$ cat src/rtl/uwu_pkg.sv
// Shared types, character constants and helpers for the uwu_stream_filter slice.
package uwu_pkg;

  typedef enum logic [1:0] {
    MODE_PASS    = 2'd0,
    MODE_OWO     = 2'd1,
    MODE_WAW     = 2'd2,
    MODE_STUTTER = 2'd3
  } mode_e;

  typedef enum logic [1:0] {
    ST_IDLE  = 2'd0,
    ST_EMIT1 = 2'd1,
    ST_EMIT2 = 2'd2
  } state_e;

  localparam logic [7:0] CH_DASH = 8'h2D;
  localparam logic [7:0] CH_W_LO = 8'h77;
  localparam logic [7:0] CH_W_UP = 8'h57;
  localparam logic [7:0] CH_O_LO = 8'h6F;
  localparam logic [7:0] CH_O_UP = 8'h4F;
  localparam logic [7:0] CH_U_LO = 8'h75;
  localparam logic [7:0] CH_U_UP = 8'h55;
  localparam logic [7:0] CH_R_LO = 8'h72;
  localparam logic [7:0] CH_R_UP = 8'h52;
  localparam logic [7:0] CH_L_LO = 8'h6C;
  localparam logic [7:0] CH_L_UP = 8'h4C;

  function automatic logic is_letter(input logic [7:0] c);
    return ((c >= 8'h41) && (c <= 8'h5A)) || ((c >= 8'h61) && (c <= 8'h7A));
  endfunction

endpackage

$ cat src/rtl/byte_fifo.sv
// Show-ahead synchronous FIFO with wrap-around pointers and an occupancy output.
module byte_fifo #(
  parameter int WIDTH = 8,
  parameter int DEPTH = 8
) (
  input  logic                     clk,
  input  logic                     rst,
  input  logic                     i_wr_en,
  input  logic [WIDTH-1:0]         i_wr_data,
  input  logic                     i_rd_en,
  output logic [WIDTH-1:0]         o_rd_data,
  output logic                     o_valid,
  output logic [$clog2(DEPTH):0]   o_level
);

  localparam int AW = $clog2(DEPTH);
  localparam int LW = AW + 1;

  logic [WIDTH-1:0] r_mem [DEPTH];
  logic [AW-1:0]    r_wr_ptr;
  logic [AW-1:0]    r_rd_ptr;
  logic [LW-1:0]    r_level;
  logic             w_push;
  logic             w_pop;

  assign w_push    = i_wr_en && (r_level != LW'(DEPTH));
  assign w_pop     = i_rd_en && (r_level != '0);
  assign o_rd_data = r_mem[r_rd_ptr];
  assign o_valid   = (r_level != '0);
  assign o_level   = r_level;

  always_ff @(posedge clk) begin
    if (w_push) begin
      r_mem[r_wr_ptr] <= i_wr_data;
    end
  end

  // Power-of-two depth lets the pointers wrap by plain overflow.
  always_ff @(posedge clk) begin
    if (rst) begin
      r_wr_ptr <= '0;
      r_rd_ptr <= '0;
      r_level  <= '0;
    end else begin
      if (w_push) r_wr_ptr <= r_wr_ptr + AW'(1);
      if (w_pop)  r_rd_ptr <= r_rd_ptr + AW'(1);
      case ({w_push, w_pop})
        2'b10:   r_level <= r_level + LW'(1);
        2'b01:   r_level <= r_level - LW'(1);
        default: r_level <= r_level;
      endcase
    end
  end

endmodule

$ cat src/rtl/uwu_stream_filter.sv
// Byte-stream uwuifier with four rewrite modes and a buffered output FIFO.
// Define UWU_STATS_EN to build the saturating transformed-byte counter.
module uwu_stream_filter
  import uwu_pkg::*;
#(
  parameter int DEPTH = 8
) (
  input  logic                   clk,
  input  logic                   rst,
  input  logic [1:0]             i_mode,
  input  logic [7:0]             i_in_data,
  input  logic                   i_in_valid,
  output logic                   o_in_ready,
  output logic [7:0]             o_out_data,
  output logic                   o_out_valid,
  input  logic                   i_out_ready,
  output logic [$clog2(DEPTH):0] o_level,
  output logic [15:0]            o_sub_count
);

  localparam int LW = $clog2(DEPTH) + 1;

  state_e      r_state;
  state_e      w_next_state;
  mode_e       w_mode;
  logic        r_in_word;
  logic        r_expanded;
  logic [7:0]  r_b1;
  logic [7:0]  r_b2;
  logic [7:0]  w_sub;
  logic [7:0]  w_b0;
  logic [7:0]  w_b1;
  logic [7:0]  w_b2;
  logic        w_expand;
  logic        w_set_exp;
  logic        w_accept;
  logic        w_wr_en;
  logic [7:0]  w_wr_data;
  logic [LW-1:0] w_level;
  logic [LW-1:0] w_free;

  assign w_mode     = mode_e'(i_mode);
  assign w_free     = LW'(DEPTH) - w_level;
  assign o_in_ready = (r_state == ST_IDLE) && (w_free >= LW'(3)) && !rst;
  assign w_accept   = i_in_valid && o_in_ready;
  assign o_level    = w_level;

  // Every rewrite yields either one byte or three, so a single flag covers length.
  always_comb begin
    w_sub     = i_in_data;
    w_b0      = i_in_data;
    w_b1      = i_in_data;
    w_b2      = i_in_data;
    w_expand  = 1'b0;
    w_set_exp = 1'b0;
    if ((w_mode == MODE_WAW) || (w_mode == MODE_STUTTER)) begin
      case (i_in_data)
        CH_R_LO, CH_L_LO: w_sub = CH_W_LO;
        CH_R_UP, CH_L_UP: w_sub = CH_W_UP;
        default:          w_sub = i_in_data;
      endcase
    end
    if (w_mode != MODE_PASS) begin
      w_b0 = w_sub;
      w_b1 = w_sub;
      w_b2 = w_sub;
      if ((w_mode == MODE_STUTTER) && is_letter(w_sub) && !r_in_word) begin
        w_expand = 1'b1;
        w_b1     = CH_DASH;
      end else if (((w_sub == CH_O_LO) || (w_sub == CH_U_LO) ||
                    (w_sub == CH_O_UP) || (w_sub == CH_U_UP)) && !r_expanded) begin
        w_expand  = 1'b1;
        w_set_exp = 1'b1;
        w_b1      = ((w_sub == CH_O_UP) || (w_sub == CH_U_UP)) ? CH_W_UP : CH_W_LO;
      end
    end
  end

  always_ff @(posedge clk) begin
    if (rst) r_state <= ST_IDLE;
    else     r_state <= w_next_state;
  end

  always_comb begin
    w_next_state = r_state;
    w_wr_en      = 1'b0;
    w_wr_data    = w_b0;
    case (r_state)
      ST_IDLE: begin
        if (w_accept) begin
          w_wr_en = 1'b1;
          if (w_expand) w_next_state = ST_EMIT1;
        end
      end
      ST_EMIT1: begin
        w_wr_en      = 1'b1;
        w_wr_data    = r_b1;
        w_next_state = ST_EMIT2;
      end
      ST_EMIT2: begin
        w_wr_en      = 1'b1;
        w_wr_data    = r_b2;
        w_next_state = ST_IDLE;
      end
      default: w_next_state = ST_IDLE;
    endcase
  end

  always_ff @(posedge clk) begin
    if (rst) begin
      r_in_word  <= 1'b0;
      r_expanded <= 1'b0;
      r_b1       <= '0;
      r_b2       <= '0;
    end else if (w_accept) begin
      r_b1       <= w_b1;
      r_b2       <= w_b2;
      r_in_word  <= is_letter(i_in_data);
      r_expanded <= is_letter(i_in_data) ? (r_expanded || w_set_exp) : 1'b0;
    end
  end

  byte_fifo #(
    .WIDTH(8),
    .DEPTH(DEPTH)
  ) u_fifo (
    .clk       (clk),
    .rst       (rst),
    .i_wr_en   (w_wr_en),
    .i_wr_data (w_wr_data),
    .i_rd_en   (i_out_ready),
    .o_rd_data (o_out_data),
    .o_valid   (o_out_valid),
    .o_level   (w_level)
  );

`ifdef UWU_STATS_EN
  logic        w_differs;
  logic [15:0] r_sub_count;

  assign w_differs   = w_expand || (w_b0 != i_in_data);
  assign o_sub_count = r_sub_count;

  always_ff @(posedge clk) begin
    if (rst) begin
      r_sub_count <= '0;
    end else if (w_accept && w_differs && (r_sub_count != 16'hFFFF)) begin
      r_sub_count <= r_sub_count + 16'd1;
    end
  end
`else
  assign o_sub_count = '0;
`endif

endmodule

$ cat config.mk
export PLATFORM = asap7
export DESIGN_NAME = uwu_stream_filter
export DESIGN_NICKNAME = d
export VERILOG_FILES = /design/src/rtl/uwu_pkg.sv /design/src/rtl/byte_fifo.sv /design/src/rtl/uwu_stream_filter.sv
export SDC_FILE = /design/constraint.sdc
export NUM_CORES = 1
export LEC_CHECK = 0
export ABC_CLOCK_PERIOD_IN_PS = 455
export BUFFER_PORTS_ARGS = -buffer_cell BUFx2_ASAP7_75t_R
export CAP_MARGIN = 20
export CORE_ASPECT_RATIO = 1.5
export CORE_MARGIN = 0.75
export CORE_UTILIZATION = 54
export CORNER = WC
export DETAILED_ROUTE_END_ITERATION = 12
export PLACE_DENSITY = 0.77
export SETUP_SLACK_MARGIN = 5.0
export SLEW_MARGIN = 20
export SYNTH_ARGS = -nofsm -noshare
export SYNTH_HDL_FRONTEND = slang
export SYNTH_SLANG_ARGS = --single-unit
export TNS_END_PERCENT = 50
$ cat constraint.sdc
# times in ps, capacitances in fF
create_clock -name clk -period 455 [get_ports clk]
set_input_delay 22.75 -clock clk [delete_from_list [all_inputs] [get_ports clk]]
set_output_delay 22.75 -clock clk [all_outputs]
set_load 2 [all_outputs]
# After elaboration in Yosys (flattened, before gate mapping)
# Memories as Yosys holds them, arrays and structs flattened. A register that Yosys moved wholly into a read port is not among the register bits.
# Cells that the tools add are included.
# classes
addsub	5
magnitude_cmp	9
div	0
mux	24
shift	0
multipliers	0
bitwise	0
reduce_logical	31
n_eq_ne	17
# op_table
op	n
8-bit by 7-bit == test with 1-bit output (second input constant)	8
8-bit 2-to-1 mux	5
8-bit by 7-bit greater-or-equal comparator with 1-bit output (second input constant)	4
8-bit by 7-bit less-or-equal comparator with 1-bit output (second input constant)	4
8-bit case mux with 2 select lines	2
1-bit logical AND	12
1-bit 2-to-1 mux	9
2-bit == test (second input constant)	4
1-bit logical OR	8
4-bit case mux with 2 select lines	1
3-bit by 1-bit adder with 3-bit output (second input constant)	2
3-bit 2-to-1 mux	2
6-bit 2-to-1 mux	1
2-bit OR reduction	3
4-bit by 1-bit adder with 4-bit output (second input constant)	1
2-bit by 1-bit == test with 1-bit output (second input constant)	2
4-bit by 2-bit greater-or-equal comparator with 1-bit output (second input constant)	1
2-bit 2-to-1 mux	2
2-bit inequality test (second input constant)	2
4-bit inequality test (second input constant)	1
2-bit case mux with 2 select lines	1
2-bit nonzero test	2
4-bit nonzero test	1
4-bit by 1-bit subtractor with 4-bit output (second input constant)	1
other kinds (5)	7
# totals
latchBits	0
ram_bits	64
register_bits	30
romBits	0
in_bits	14
output_inout_bits	30
n_memories	1
# memory_table
name	words	width	read_ports	rd_ports_with_merged_regs	write_ports	line_no	text
u_fifo.r_mem	8	8	1	1	1	byte_fifo.sv:19	logic [WIDTH-1:0] r_mem [DEPTH];

# Logic depth before layout (Yosys ltp)
# Gate-level depths: netlist (run 1).
# depth
depth_word	15
depth_mapped	10
mapped_depth_nobuf	10

# Hierarchy
# A second synthesis (run 1) with hierarchy kept.
# unflattened
hier_cells	612
hier_area_um2	77.638
# by_module_without_submodules
mod	n_inst	cells_each	area_per_inst_um2	seq_area_each_um2
byte_fifo	1	426	56.060	22.453
uwu_stream_filter	1	186	21.578	5.540

# Worst setup path after synthesis (run 1)
# OpenSTA, ideal clock, no wires.
# synth_path
path_type	reg2reg
startpoint	register u_fifo.r_level[3] (netlist: u_fifo.o_level[3])
endpoint	register u_fifo.r_level[1] (netlist: u_fifo.o_level[1])
period_less_slack_ps	508.5
setup_slack_ps	-53.5
stages_incl_launch_ff	11
arrival_ps	500.0
setup_ps	8.5
cell_sequence	DFFHQNx1 > INVx2 > OR3x1 > AO21x1 > AO21x1 > INVx1 > FAx1 > INVx1 > AO21x1 > OA211x2 > BUFx2
# synth_via
elab_chain_len	10
# synth_rtl
item	line_no	text
start, declared	byte_fifo.sv:22	logic [LW-1:0] r_level;
start signal, assigned	byte_fifo.sv:48	2'b10: r_level <= r_level + LW'(1);
start signal, assigned	byte_fifo.sv:49	2'b01: r_level <= r_level - LW'(1);
start signal, assigned	byte_fifo.sv:50	default: r_level <= r_level;
4-bit subtractor	uwu_stream_filter.sv:43	assign w_free = LW'(DEPTH) - w_level;
4-bit by 2-bit greater-or-equal comparator with 1-bit output	uwu_stream_filter.sv:44	assign o_in_ready = (r_state == ST_IDLE) && (w_free >= LW'(3)) && !rst;
1-bit logical AND (2 in series)	uwu_stream_filter.sv:44	
1-bit logical AND	uwu_stream_filter.sv:45	assign w_accept = i_in_valid && o_in_ready;
1-bit 2-to-1 mux	uwu_stream_filter.sv:90	if (w_accept) begin
1-bit case mux with 2 select lines	uwu_stream_filter.sv:88	case (r_state)
1-bit logical AND	byte_fifo.sv:26	assign w_push = i_wr_en && (r_level != LW'(DEPTH));
2-bit by 1-bit == test with 1-bit output or 2-bit == test (tied branches)	byte_fifo.sv:47	case ({w_push, w_pop})
4-bit case mux with 2 select lines or 2-bit nonzero test (tied branches)	n/a	
# Several ways; a longest one is shown, not always the timed one.
# A chain may end at the register's enable or synchronous reset.

==> results.sh, run 1 <==
export IMPL_status="finished with violations"
export IMPL_violations="negative setup slack"
export IMPL_netlist_instances=585
export IMPL_drive_above_1_share=0.403
export IMPL_syn_area_sq_um=73.7
export IMPL_synthAdderAreaFrac=0.00277
export IMPL_power_frac_seq=0.445
export IMPL_area_growth_pct=8.51
export IMPL_cts_sinks=96
export IMPL_highest_layer="M5"
export IMPL_grt_pass1_wl_mm=2.12
export IMPL_cts_root_buf="BUFx4"
export IMPL_fin_cells=734
export IMPL_gp_congestion=0.567
export IMPL_viasPerCell=6.66
export IMPL_cts_clk_slew_worst_paths_ps=39
export IMPL_worst_setup_path_start_kind="flop"
export IMPL_fmax_mhz=2180
export IMPL_cp_num_buf_inv=2
export IMPL_yosysUniqueCellTypes=35
export IMPL_io_pins=44
export IMPL_ys_ff_latch=96
export IMPL_synth_compound_area_frac=0.247
export IMPL_critPathMaxFanout=32
export IMPL_hold_violations=0
export IMPL_grt_pass1_vias=4734
export IMPL_max_cap_violations=0
export IMPL_dieArea_sq_um=174
export IMPL_cts_buffers=9
export IMPL_skew_ps=7.29
export IMPL_crit_type="reg2out"
export IMPL_yosysSeqAreaShare=0.380
export IMPL_setup_viol=4
export IMPL_clock_power_share=0.185
export IMPL_p_comb_frac=0.370
export IMPL_detailed_place_hpwl_um=913
export IMPL_drt_iter0_drc=140
export IMPL_post_place_ws_ps=1.10
export IMPL_crit_family="compound AO/OA/AOI/OAI gates"
export IMPL_leakage_uw=1.00
export IMPL_powerDensity_mw_per_mm2=7180
export IMPL_first_pass_iters=3
export IMPL_p_sw_frac=0.305
export IMPL_gr_usage_all_layers=0.0929
export IMPL_yosysWarnings=1
export IMPL_grt_ovfl_total=0
export IMPL_hp_class="in2reg"
export IMPL_finalCritPeriodShare=1.01
export IMPL_cts_tree="done"
export IMPL_placed_cells=699
export IMPL_route_detailed_drc=0
export IMPL_cp_slowest_cell="DFFHQNx1"
export IMPL_final_common_cell="NAND2x1"
export IMPL_wl_m2_um=466
export IMPL_intPower_uw=398
export IMPL_grt_setup_unrepaired="true"
export IMPL_nNetsFinal=640
export IMPL_endpoint_kind="output pin"
export IMPL_setup_ws_ps=-2.98
export IMPL_core_sq_um=133
export IMPL_clock_path_buffers=2
export IMPL_start_util=0.552
export IMPL_syn_avg_cell_area_sq_um=0.126
export IMPL_port_buffers=27
export IMPL_slowest_delay_ps=98
export IMPL_n_antenna_cell=0
export IMPL_insertion_delay_ps=96
export IMPL_slew_viol_final=0
export IMPL_wire_per_inst_um=1.72
export IMPL_grt_max_degree=33
export IMPL_via_count=4888
export IMPL_die_h_um=15.8
export IMPL_wl_m3_um=677
export IMPL_yosys_area_share_simple=0.246
export IMPL_crit_arrival_ps=435
export IMPL_p_sw_uw=175
export IMPL_crit_chain="BUFx10, NAND2x1, OA211x2, AO21x1, OA21x2, BUFx2"
export IMPL_htreeDepth=3
export IMPL_die_w_um=11.0
export IMPL_peakVddDrop_mv=2.16
export IMPL_tightest_slew_ps=123
export IMPL_ant_nets=0
export IMPL_period_minus_slack_ps=458
export IMPL_synth_comb_area_leader="compound AO/OA/AOI/OAI gates"
export IMPL_required_ps=432
export IMPL_rows=52
export IMPL_maxSlewHeadroom=0.615
export IMPL_final_cell_mix="NAND2x1, DFFHQNx1, OA21x2"
export IMPL_synth_xor_area_share=0.00653
export IMPL_routed_wl_mm=1.26
export IMPL_route_m4_wl_um=82
-- final timing paths --
path	from	endpoint	slack [ps]	cells after the start
max	flop	o_out_data[0]	-3	6
min reg2reg	r_b1[4]	r_b1[4]	85	1
max reg2reg	u_fifo.o_level[3]	u_fifo.o_level[2]	11	10
min	i_out_ready	u_fifo.o_level[3]	13	5
-- power by group through the flow --
stage | clock (uW) | sequential, uW | combinational [uW]
after floorplan | 0 | 262 | 161
after global placement | 0 | 265 | 188
after detailed placement | 0 | 265 | 189
after CTS | 108 | 255 | 210
after global routing | 113 | 257 | 222
final | 106 | 255 | 212
-- registers in the layout (all words and copies together), names as in the netlist, named ones only --
name	count
r_b2	7
r_b1	8
r_state	2
u_fifo.r_wr_ptr	3
u_fifo.r_mem	64
r_expanded	1
r_in_word	1
u_fifo.o_level	4
u_fifo.r_rd_ptr	3
-- synth_stat cells --
library cell	instances	area (sq um)
AND2x2	13	1.14
INVx2	2	0.117
FAx1	1	0.204
AND3x1	15	1.31
OAI22x1	1	0.146
BUFx12f	5	1.31
NOR2x1	7	0.612
TIELOx1	1	0.0437
OAI21x1	13	1.52
DFFHQNx1	96	28.0
AOI211x1	4	0.700
OR2x2	11	0.962
AND5x1	3	0.350
OA22x2	4	0.583
NOR3x1	1	0.160
NAND2x2	1	0.146
OA21x2	78	7.96
AO21x1	23	2.01
NAND3x1	2	0.321
BUFx4f	2	0.233
XNOR2x2	1	0.160
OR4x1	5	0.510
OR5x1	7	0.816
OR4x2	1	0.117
NAND2x1	111	9.71
INVx1	52	2.27
AOI21x1	4	0.467
AO22x1	1	0.131
OA211x2	40	4.67
BUFx6f	7	1.02
BUFx2	42	3.06
BUFx3	7	0.612
AND4x1	5	0.510
OR3x1	17	1.49
XOR2x2	2	0.321
-- layer usage --
layer / global-route usage / vias up
M1: - / 2007
M2: 0.192 / 2619
M3: 0.206 / 216
M4: 0.0235 / 46
M5: 0.0272 / 0
M6: 0 / 0
M7: 0 / -
-- tightest hold or removal path, stage by stage --
cell and delay (ps):
BUFx2 19, BUFx2 24, AND3x1 33, OR4x1 23, NAND2x1 10
-- kinds of logic after synthesis --
| family | count (synthesis) |
|---|---|
| adder cells (fa/ha/maj) | 1 |
| flip-flops | 96 |
| other | 1 |
| AO/OA/AOI/OAI | 168 |
| buffers and inverters | 117 |
| XOR/XNOR | 3 |
| AND/OR/NAND/NOR | 199 |
-- cell type report --
type                            instances  area (sq um)
Clock buffer                           12          1.27
Clock inverter                          4         0.335
Fill cell                             700          53.5
Inverter                               54          2.45
Multi-Input combinational cell        371          37.2
Sequential cell                        96          28.0
Tap cell                              104          3.03
Tie cell                               16         0.700
Timing Repair Buffer                   77          6.95
-- per-stage QoR --
stage	power (uW)	hold slack, ps	TNS (ps)	cell area (sq um)	utilization
after CTS	573	0.482	-13.1	79.6	0.596
after global placement	453	85.4	0	76.1	0.571
after floorplan	423	61.7	-181	74.5	-
after global routing	593	5.38	-131	80.0	0.599
after detailed placement	455	85.0	0	76.1	0.571
final	574	12.8	-5.50	80.0	0.599
-- what timing repair did --
action | in CTS | in global routing
setup buffers | 4 | 3
hold buffers | 7 | 2
endpoints found under the hold margin | 13 | 2
pin swaps | 3 | 3
gates cloned | 3 | 0
gates resized for setup | 26 | 2
endpoints found under the setup margin | 10 | 22
No activity file was read; power rests on OpenSTA's default activity.
==> run 2: changes to the inputs <==
--- a/config.mk
+++ b/config.mk
@@ -10,13 +10,15 @@
 export CAP_MARGIN = 20
 export CORE_ASPECT_RATIO = 1.5
 export CORE_MARGIN = 0.75
-export CORE_UTILIZATION = 54
+export CORE_UTILIZATION = 55
 export CORNER = WC
 export DETAILED_ROUTE_END_ITERATION = 12
-export PLACE_DENSITY = 0.77
+export PLACE_DENSITY = 0.79
 export SETUP_SLACK_MARGIN = 5.0
 export SLEW_MARGIN = 20
 export SYNTH_ARGS = -nofsm -noshare
 export SYNTH_HDL_FRONTEND = slang
+export SYNTH_HIERARCHICAL = 1
+export SYNTH_MINIMUM_KEEP_SIZE = 0
 export SYNTH_SLANG_ARGS = --single-unit
 export TNS_END_PERCENT = 50
==> run 2 against run 1 <==
  * The run still ends with negative setup slack unresolved
  * Die area is 3.0% higher
  * Hold slack lost 6.8 ps
  * Fmax down 10%
  * Critical path type is now reg2reg
==> results.sh, run 2 <==
export IMPL_status="finished with violations"
export IMPL_violations="negative setup slack"
export IMPL_grt_ovfl_total=0
export IMPL_cts_tree="done"
export IMPL_synth_top_area_share=0.361
export IMPL_crit_start="u_fifo/o_level[3]"
export IMPL_multiInputGateArea_sq_um=39.5
export IMPL_fin_cells=785
export IMPL_io_pins=44
export IMPL_via_count=5486
export IMPL_intPower_uw=455
export IMPL_hold_violations=0
export IMPL_netlist_instances=612
export IMPL_grt_max_degree=34
export IMPL_crit_arrival_ps=608
export IMPL_power_total_uw=676
export IMPL_setup_viol=78
export IMPL_skew_ps=7.80
export IMPL_leakage_uw=1.14
export IMPL_worst_setup_path_start_kind="flop"
export IMPL_fin_hold_ws_ps=6.01
export IMPL_route_detailed_drc=0
export IMPL_cts_buffers=9
export IMPL_final_cell_mix="DFFHQNx1, AO21x1, BUFx2"
export IMPL_period_minus_slack_ps=510
export IMPL_async_flop_share=0
export IMPL_clock_power_share=0.172
export IMPL_synth_top_area_cell="DFFHQNx1"
export IMPL_slew_viol_final=0
export IMPL_gr_usage_all_layers=0.0971
export IMPL_power_frac_seq=0.413
export IMPL_powerDensity_mw_per_mm2=7780
export IMPL_final_util=0.628
export IMPL_crit_type="reg2reg"
export IMPL_drive_above_1_share=0.370
export IMPL_yosysWarnings=33
export IMPL_ys_ff_latch=96
export IMPL_hp_class="in2reg"
export IMPL_finalCritPeriodShare=1.12
export IMPL_insertion_delay_ps=97
export IMPL_p_comb_frac=0.414
export IMPL_routed_wl_mm=1.49
export IMPL_rows=53
export IMPL_final_common_cell="DFFHQNx1"
export IMPL_cts_root_buf="BUFx4"
export IMPL_grt_pass1_vias=5012
export IMPL_synth_most_common_cell="DFFHQNx1"
export IMPL_drt_iter0_drc=155
export IMPL_fmax_mhz=1960
export IMPL_synth_area_leaders="DFFHQNx1, OA211x2, AO21x1, AOI21x1, NAND2x1"
export IMPL_n_antenna_cell=0
export IMPL_gp_congestion=0.568
export IMPL_p_sw_uw=219
export IMPL_largest_register="u_fifo/r_mem"
export IMPL_grt_setup_unrepaired="true"
export IMPL_endpoint_kind="flop"
export IMPL_core_sq_um=138
export IMPL_peakVddDrop_mv=3.12
export IMPL_crit_reg2reg_launch="u_fifo/o_level[3]"
export IMPL_cts_clk_slew_worst_paths_ps=42
export IMPL_nNetsFinal=689
export IMPL_yosysSeqAreaShare=0.361
export IMPL_placed_cells=747
export IMPL_start_util=0.561
export IMPL_die_h_um=16.1
export IMPL_clock_path_buffers=2
export IMPL_cts_sinks=96
export IMPL_wire_per_inst_um=1.90
export IMPL_grt_pass1_wl_mm=2.27
export IMPL_regArea_sq_um=28.0
export IMPL_synth_ff_type="DFFHQNx1"
export IMPL_netlist_top_cells_count="DFFHQNx1, AO21x1, INVx1, OA211x2, NAND2x1"
export IMPL_dieArea_sq_um=180
export IMPL_detailed_place_hpwl_mm=1.03
export IMPL_max_cap_violations=0
export IMPL_required_ps=553
export IMPL_first_pass_iters=4
export IMPL_setup_ws_ps=-55.3
export IMPL_maxSlewHeadroom=0.234
export IMPL_port_buffers=27
export IMPL_critPathMaxFanout=4
export IMPL_ant_nets=0
export IMPL_largest_reg_flops=64
export IMPL_htreeDepth=3
export IMPL_p_sw_frac=0.324
export IMPL_die_w_um=11.2
export IMPL_tns_ps=-2699
export IMPL_viasPerCell=6.99
export IMPL_syn_avg_cell_area_sq_um=0.127
export IMPL_tightest_slew_ps=245
export IMPL_syn_area_sq_um=77.6
export IMPL_largestRegisters="u_fifo/r_mem (64), r_b1 (8), r_b2 (7)"
export IMPL_area_growth_pct=11.9
export IMPL_yosysUniqueCellTypes=40
export IMPL_min_delay_start="i_mode[1]"
export IMPL_num_fill_cells=705
[run 2: changes by cell type after synthesis, moves of 10 or more]
cell	delta
OA21x2	-71
NAND2x1	-60
AO21x1	+50
AOI21x1	+37
AND3x1	+26
OA211x2	+18
AO21x2	+12
INVx1	+10
OAI21x1	-10
[run 2: cells by family after synthesis]
kind of cell | share of synthesized area
AOI/OAI and AO/OA | 0.283
and+or+nand+nor | 0.212
buffers and inverters | 0.133
DFF | 0.361
xor gates and xnor gates | 0.00826
adders and majority gates | 0.00263
other | 0.000563
[run 2: cell type report]
| class | instances | share of cell area |
|---|---|---|
| clock inverters | 5 | 0.00520 |
| well taps | 106 | 0.0356 |
| clock buffers | 11 | 0.0153 |
| repair buffers | 100 | 0.123 |
| flip-flops and latches | 96 | 0.323 |
| tie cells | 16 | 0.00806 |
| inverters | 64 | 0.0361 |
| multi-input cells | 387 | 0.455 |
[run 2: layer usage]
| layer | part of all wire | vias to the layer above | wire length (um) | track usage |
|---|---|---|---|---|
| M1 | - | 2178 | - | - |
| M2 | 0.34 | 2966 | 513 | 0.203 |
| M3 | 0.55 | 308 | 826 | 0.217 |
| M4 | 0.080 | 34 | 120 | 0.0211 |
| M5 | 0.021 | 0 | 31 | 0.0255 |
| M6 | 0 | 0 | 0 | 0 |
| M7 | 0 | - | 0 | 0 |
[run 2: power by group through the flow]
stage	logic, uW	registers [uW]	clock network, uW
5_1_grt	291	281	122
4_1_cts	252	279	116
3_5_place_dp	238	288	0
3_3_place_gp	235	287	0
6_report	280	279	117
2_1_floorplan	210	283	0
[run 2: timing repair]
| item | 4_1_cts | 5_1_grt |
|---|---|---|
| hold buffers | 5 | 2 |
| cloned | 2 | 6 |
| resized for setup | 33 | 26 |
| setup buffers | 2 | 6 |
| endpoints found under the setup margin | 82 | 87 |
| pin swaps | 32 | 8 |
| endpoints found under the hold margin | 10 | 2 |
[run 2: path summary, 6_finish.rpt]
check | endpoint | slack, ps | cells past startpoint
max reg2reg | u_fifo/o_level[2] | -55 | 11
max | u_fifo/o_level[2] | -55 | 11
min reg2reg | r_b1[5] | 88 | 1
min | r_b1[3] | 6 | 4
[run 2: critical path, cell delays in order, from the launching register on]
cell and delay [ps]:
DFFHQNx1 111, INVx6 23, INVx3 12, OR4x1 58
AND4x1 31, OR2x2 43, OAI21x1 16, AND3x1 47
FAx1 32, OA211x2 65, AO22x1 42, AO21x1 33
[run 2: metrics by stage]
step	area (sq um)	worst slack [ps]
2_1_floorplan	78.6	-116
3_3_place_gp	80.8	-45.6
3_5_place_dp	80.8	-56.2
4_1_cts	84.6	-54.6
5_1_grt	86.9	-68.4
6_report	86.9	-55.3
==> run 3: changes to the inputs <==
--- a/config.mk
+++ b/config.mk
@@ -13,7 +13,7 @@
 export CORE_UTILIZATION = 55
 export CORNER = WC
 export DETAILED_ROUTE_END_ITERATION = 12
-export PLACE_DENSITY = 0.79
+export PLACE_DENSITY = 0.85
 export SETUP_SLACK_MARGIN = 5.0
 export SLEW_MARGIN = 20
 export SYNTH_ARGS = -nofsm -noshare
==> run 3 against run 2 <==
  * Critical endpoint unchanged
  * Flip-flop and latch count did not move
  * Clock skew fell by 0.72 ps
  * Non-clock buffer count fell by 8
  * The run still ends with negative setup slack unresolved
==> results.sh, run 3 (same netlist as run 2, synthesis figures left out) <==
export IMPL_grt_setup_unrepaired="true"
export IMPL_crit_type="reg2reg"
export IMPL_finalCritPeriodShare=1.11
export IMPL_drive_above_1_share=0.362
export IMPL_insertion_delay_ps=96
export IMPL_rows=53
export IMPL_grt_ovfl_total=0
export IMPL_leakage_uw=1.11
export IMPL_crit_arrival_ps=587
export IMPL_largest_reg_flops=64
export IMPL_start_util=0.561
export IMPL_intPower_uw=432
export IMPL_largest_register="u_fifo/r_mem"
export IMPL_core_sq_um=138
export IMPL_cts_clk_slew_worst_paths_ps=42
export IMPL_fmax_mhz=1980
export IMPL_slowest_delay_ps=110
export IMPL_cts_root_buf="BUFx4"
export IMPL_worst_setup_path_start_kind="flop"
export IMPL_wire_per_inst_um=1.88
export IMPL_required_ps=536
export IMPL_gp_congestion=0.566
export IMPL_violations="negative setup slack"
export IMPL_cts_tree="done"
export IMPL_wl_m2_um=510
export IMPL_cp_slowest_cell="DFFHQNx1"
export IMPL_skew_ps=7.08
export IMPL_port_buffers=27
export IMPL_setup_ws_ps=-51.3
export IMPL_largestRegisters="u_fifo/r_mem (64), r_b1 (8), r_b2 (7)"
export IMPL_die_w_um=11.2
export IMPL_viasPerCell=6.99
export IMPL_power_frac_seq=0.435
export IMPL_hp_class="in2reg"
export IMPL_via_count=5429
export IMPL_max_cap_violations=0
export IMPL_htreeDepth=3
export IMPL_status="finished with violations"
export IMPL_grt_max_degree=45
export IMPL_grt_pass1_vias=5016
export IMPL_tightest_slew_ps=231
export IMPL_clock_path_buffers=2
export IMPL_detailed_place_hpwl_mm=1.04
export IMPL_die_h_um=16.1
export IMPL_hold_violations=0
export IMPL_cts_buffers=9
export IMPL_grt_pass1_wl_mm=2.29
export IMPL_routed_wl_mm=1.46
export IMPL_period_minus_slack_ps=506
export IMPL_powerDensity_mw_per_mm2=7550
export IMPL_endpoint_kind="flop"
export IMPL_gr_usage_all_layers=0.0972
export IMPL_n_antenna_cell=0
export IMPL_maxSlewHeadroom=0.278
export IMPL_setup_viol=79
export IMPL_io_pins=44
export IMPL_area_growth_pct=9.77
export IMPL_placed_cells=744
export IMPL_crit_chain="INVx6, INVx3, OR4x1, AND4x1, OR2x2, OAI21x1, AND3x1, FAx1, INVx1, OA211x2, AO22x1, AO21x1"
export IMPL_dieArea_sq_um=180
export IMPL_nNetsFinal=681
export IMPL_ant_nets=0
export IMPL_p_sw_uw=210
export IMPL_wl_m3_um=800
export IMPL_final_cell_mix="DFFHQNx1, AO21x1, BUFx2"
export IMPL_power_total_uw=643
export IMPL_route_m4_wl_um=110
export IMPL_tns_ps=-2602
export IMPL_peakVddDrop_mv=3.72
export IMPL_cts_sinks=96
export IMPL_final_common_cell="DFFHQNx1"
export IMPL_p_comb_frac=0.403
export IMPL_final_util=0.616
export IMPL_route_detailed_drc=0
export IMPL_p_sw_frac=0.326
export IMPL_rrSetupSlack_ps=-51
export IMPL_fin_cells=777
export IMPL_critPathMaxFanout=4
export IMPL_drt_iter0_drc=197
export IMPL_clock_power_share=0.163
export IMPL_slew_viol_final=0
export IMPL_first_pass_iters=4
## run 3: cell types whose count changed in the layout (fill, tap and decap cells not counted), sizes merged
cell	before	now
BUF	111	104
INV	69	68
## run 3: timing repair
action / in CTS / in global routing
hold buffers: 4 / 1
pin swaps: 29 / 17
endpoints found under the hold margin: 10 / 1
resized for setup: 24 / 11
setup endpoints to repair: 85 / 89
setup buffers: 2 / 5
cloned: 2 / 4
## run 3: worst paths after layout
path / cells after the start / to / start
worst min register to register: 1 / r_b1[5] / r_b1[5]
worst max register to register: 12 / u_fifo/o_level[2] / u_fifo/o_level[3]
worst min-delay path: 4 / r_b1[3] / i_mode[0]
worst max-delay path: 12 / u_fifo/o_level[2] / u_fifo/o_level[3]
## run 3: power groups by stage
stage	clock (uW)	combinational, uW	sequential, uW
after global placement	0	234	287
after floorplan	0	210	283
after detailed placement	0	238	288
after CTS	105	251	280
after global routing	111	271	282
final	105	259	280
## run 3: area by class of cell
cell class / count / area (sq um)
Fill cell: 676 / 53.1
Multi-Input combinational cell: 387 / 39.4
Sequential cell: 96 / 28.0
Timing Repair Buffer: 92 / 9.27
Inverter: 64 / 3.15
Tap cell: 106 / 3.09
Clock buffer: 12 / 1.22
Tie cell: 16 / 0.700
Clock inverter: 4 / 0.335
## run 3: critical path, delay by kind of cell, from the launching register on
family                     cells  cell delay, ps
buffers and inverters          3              53
DFF                            1             110
adders and majority gates      1              31
and+or+nand+nor                4             177
AOI/OAI and AO/OA              4             120
## run 3: routing by layer
metal / vias to the layer above / GRT usage / part of all wire
M2: 2927 / 0.206 / 0.35
M7: - / 0 / 0
M3: 297 / 0.210 / 0.55
M4: 43 / 0.0220 / 0.075
M6: 0 / 0 / 0
M5: 0 / 0.0320 / 0.029
M1: 2162 / - / -
## run 3: through the flow
step                instance area (sq um)  hold slack [ps]  setup WS, ps
global route                         85.2             1.03         -68.7
global placement                     80.6             85.1         -44.9
floorplan                            78.6             47.7          -116
CTS                                  83.9            0.232         -50.9
finish                               85.2             4.03         -51.3
detailed placement                   80.6             85.5         -55.2
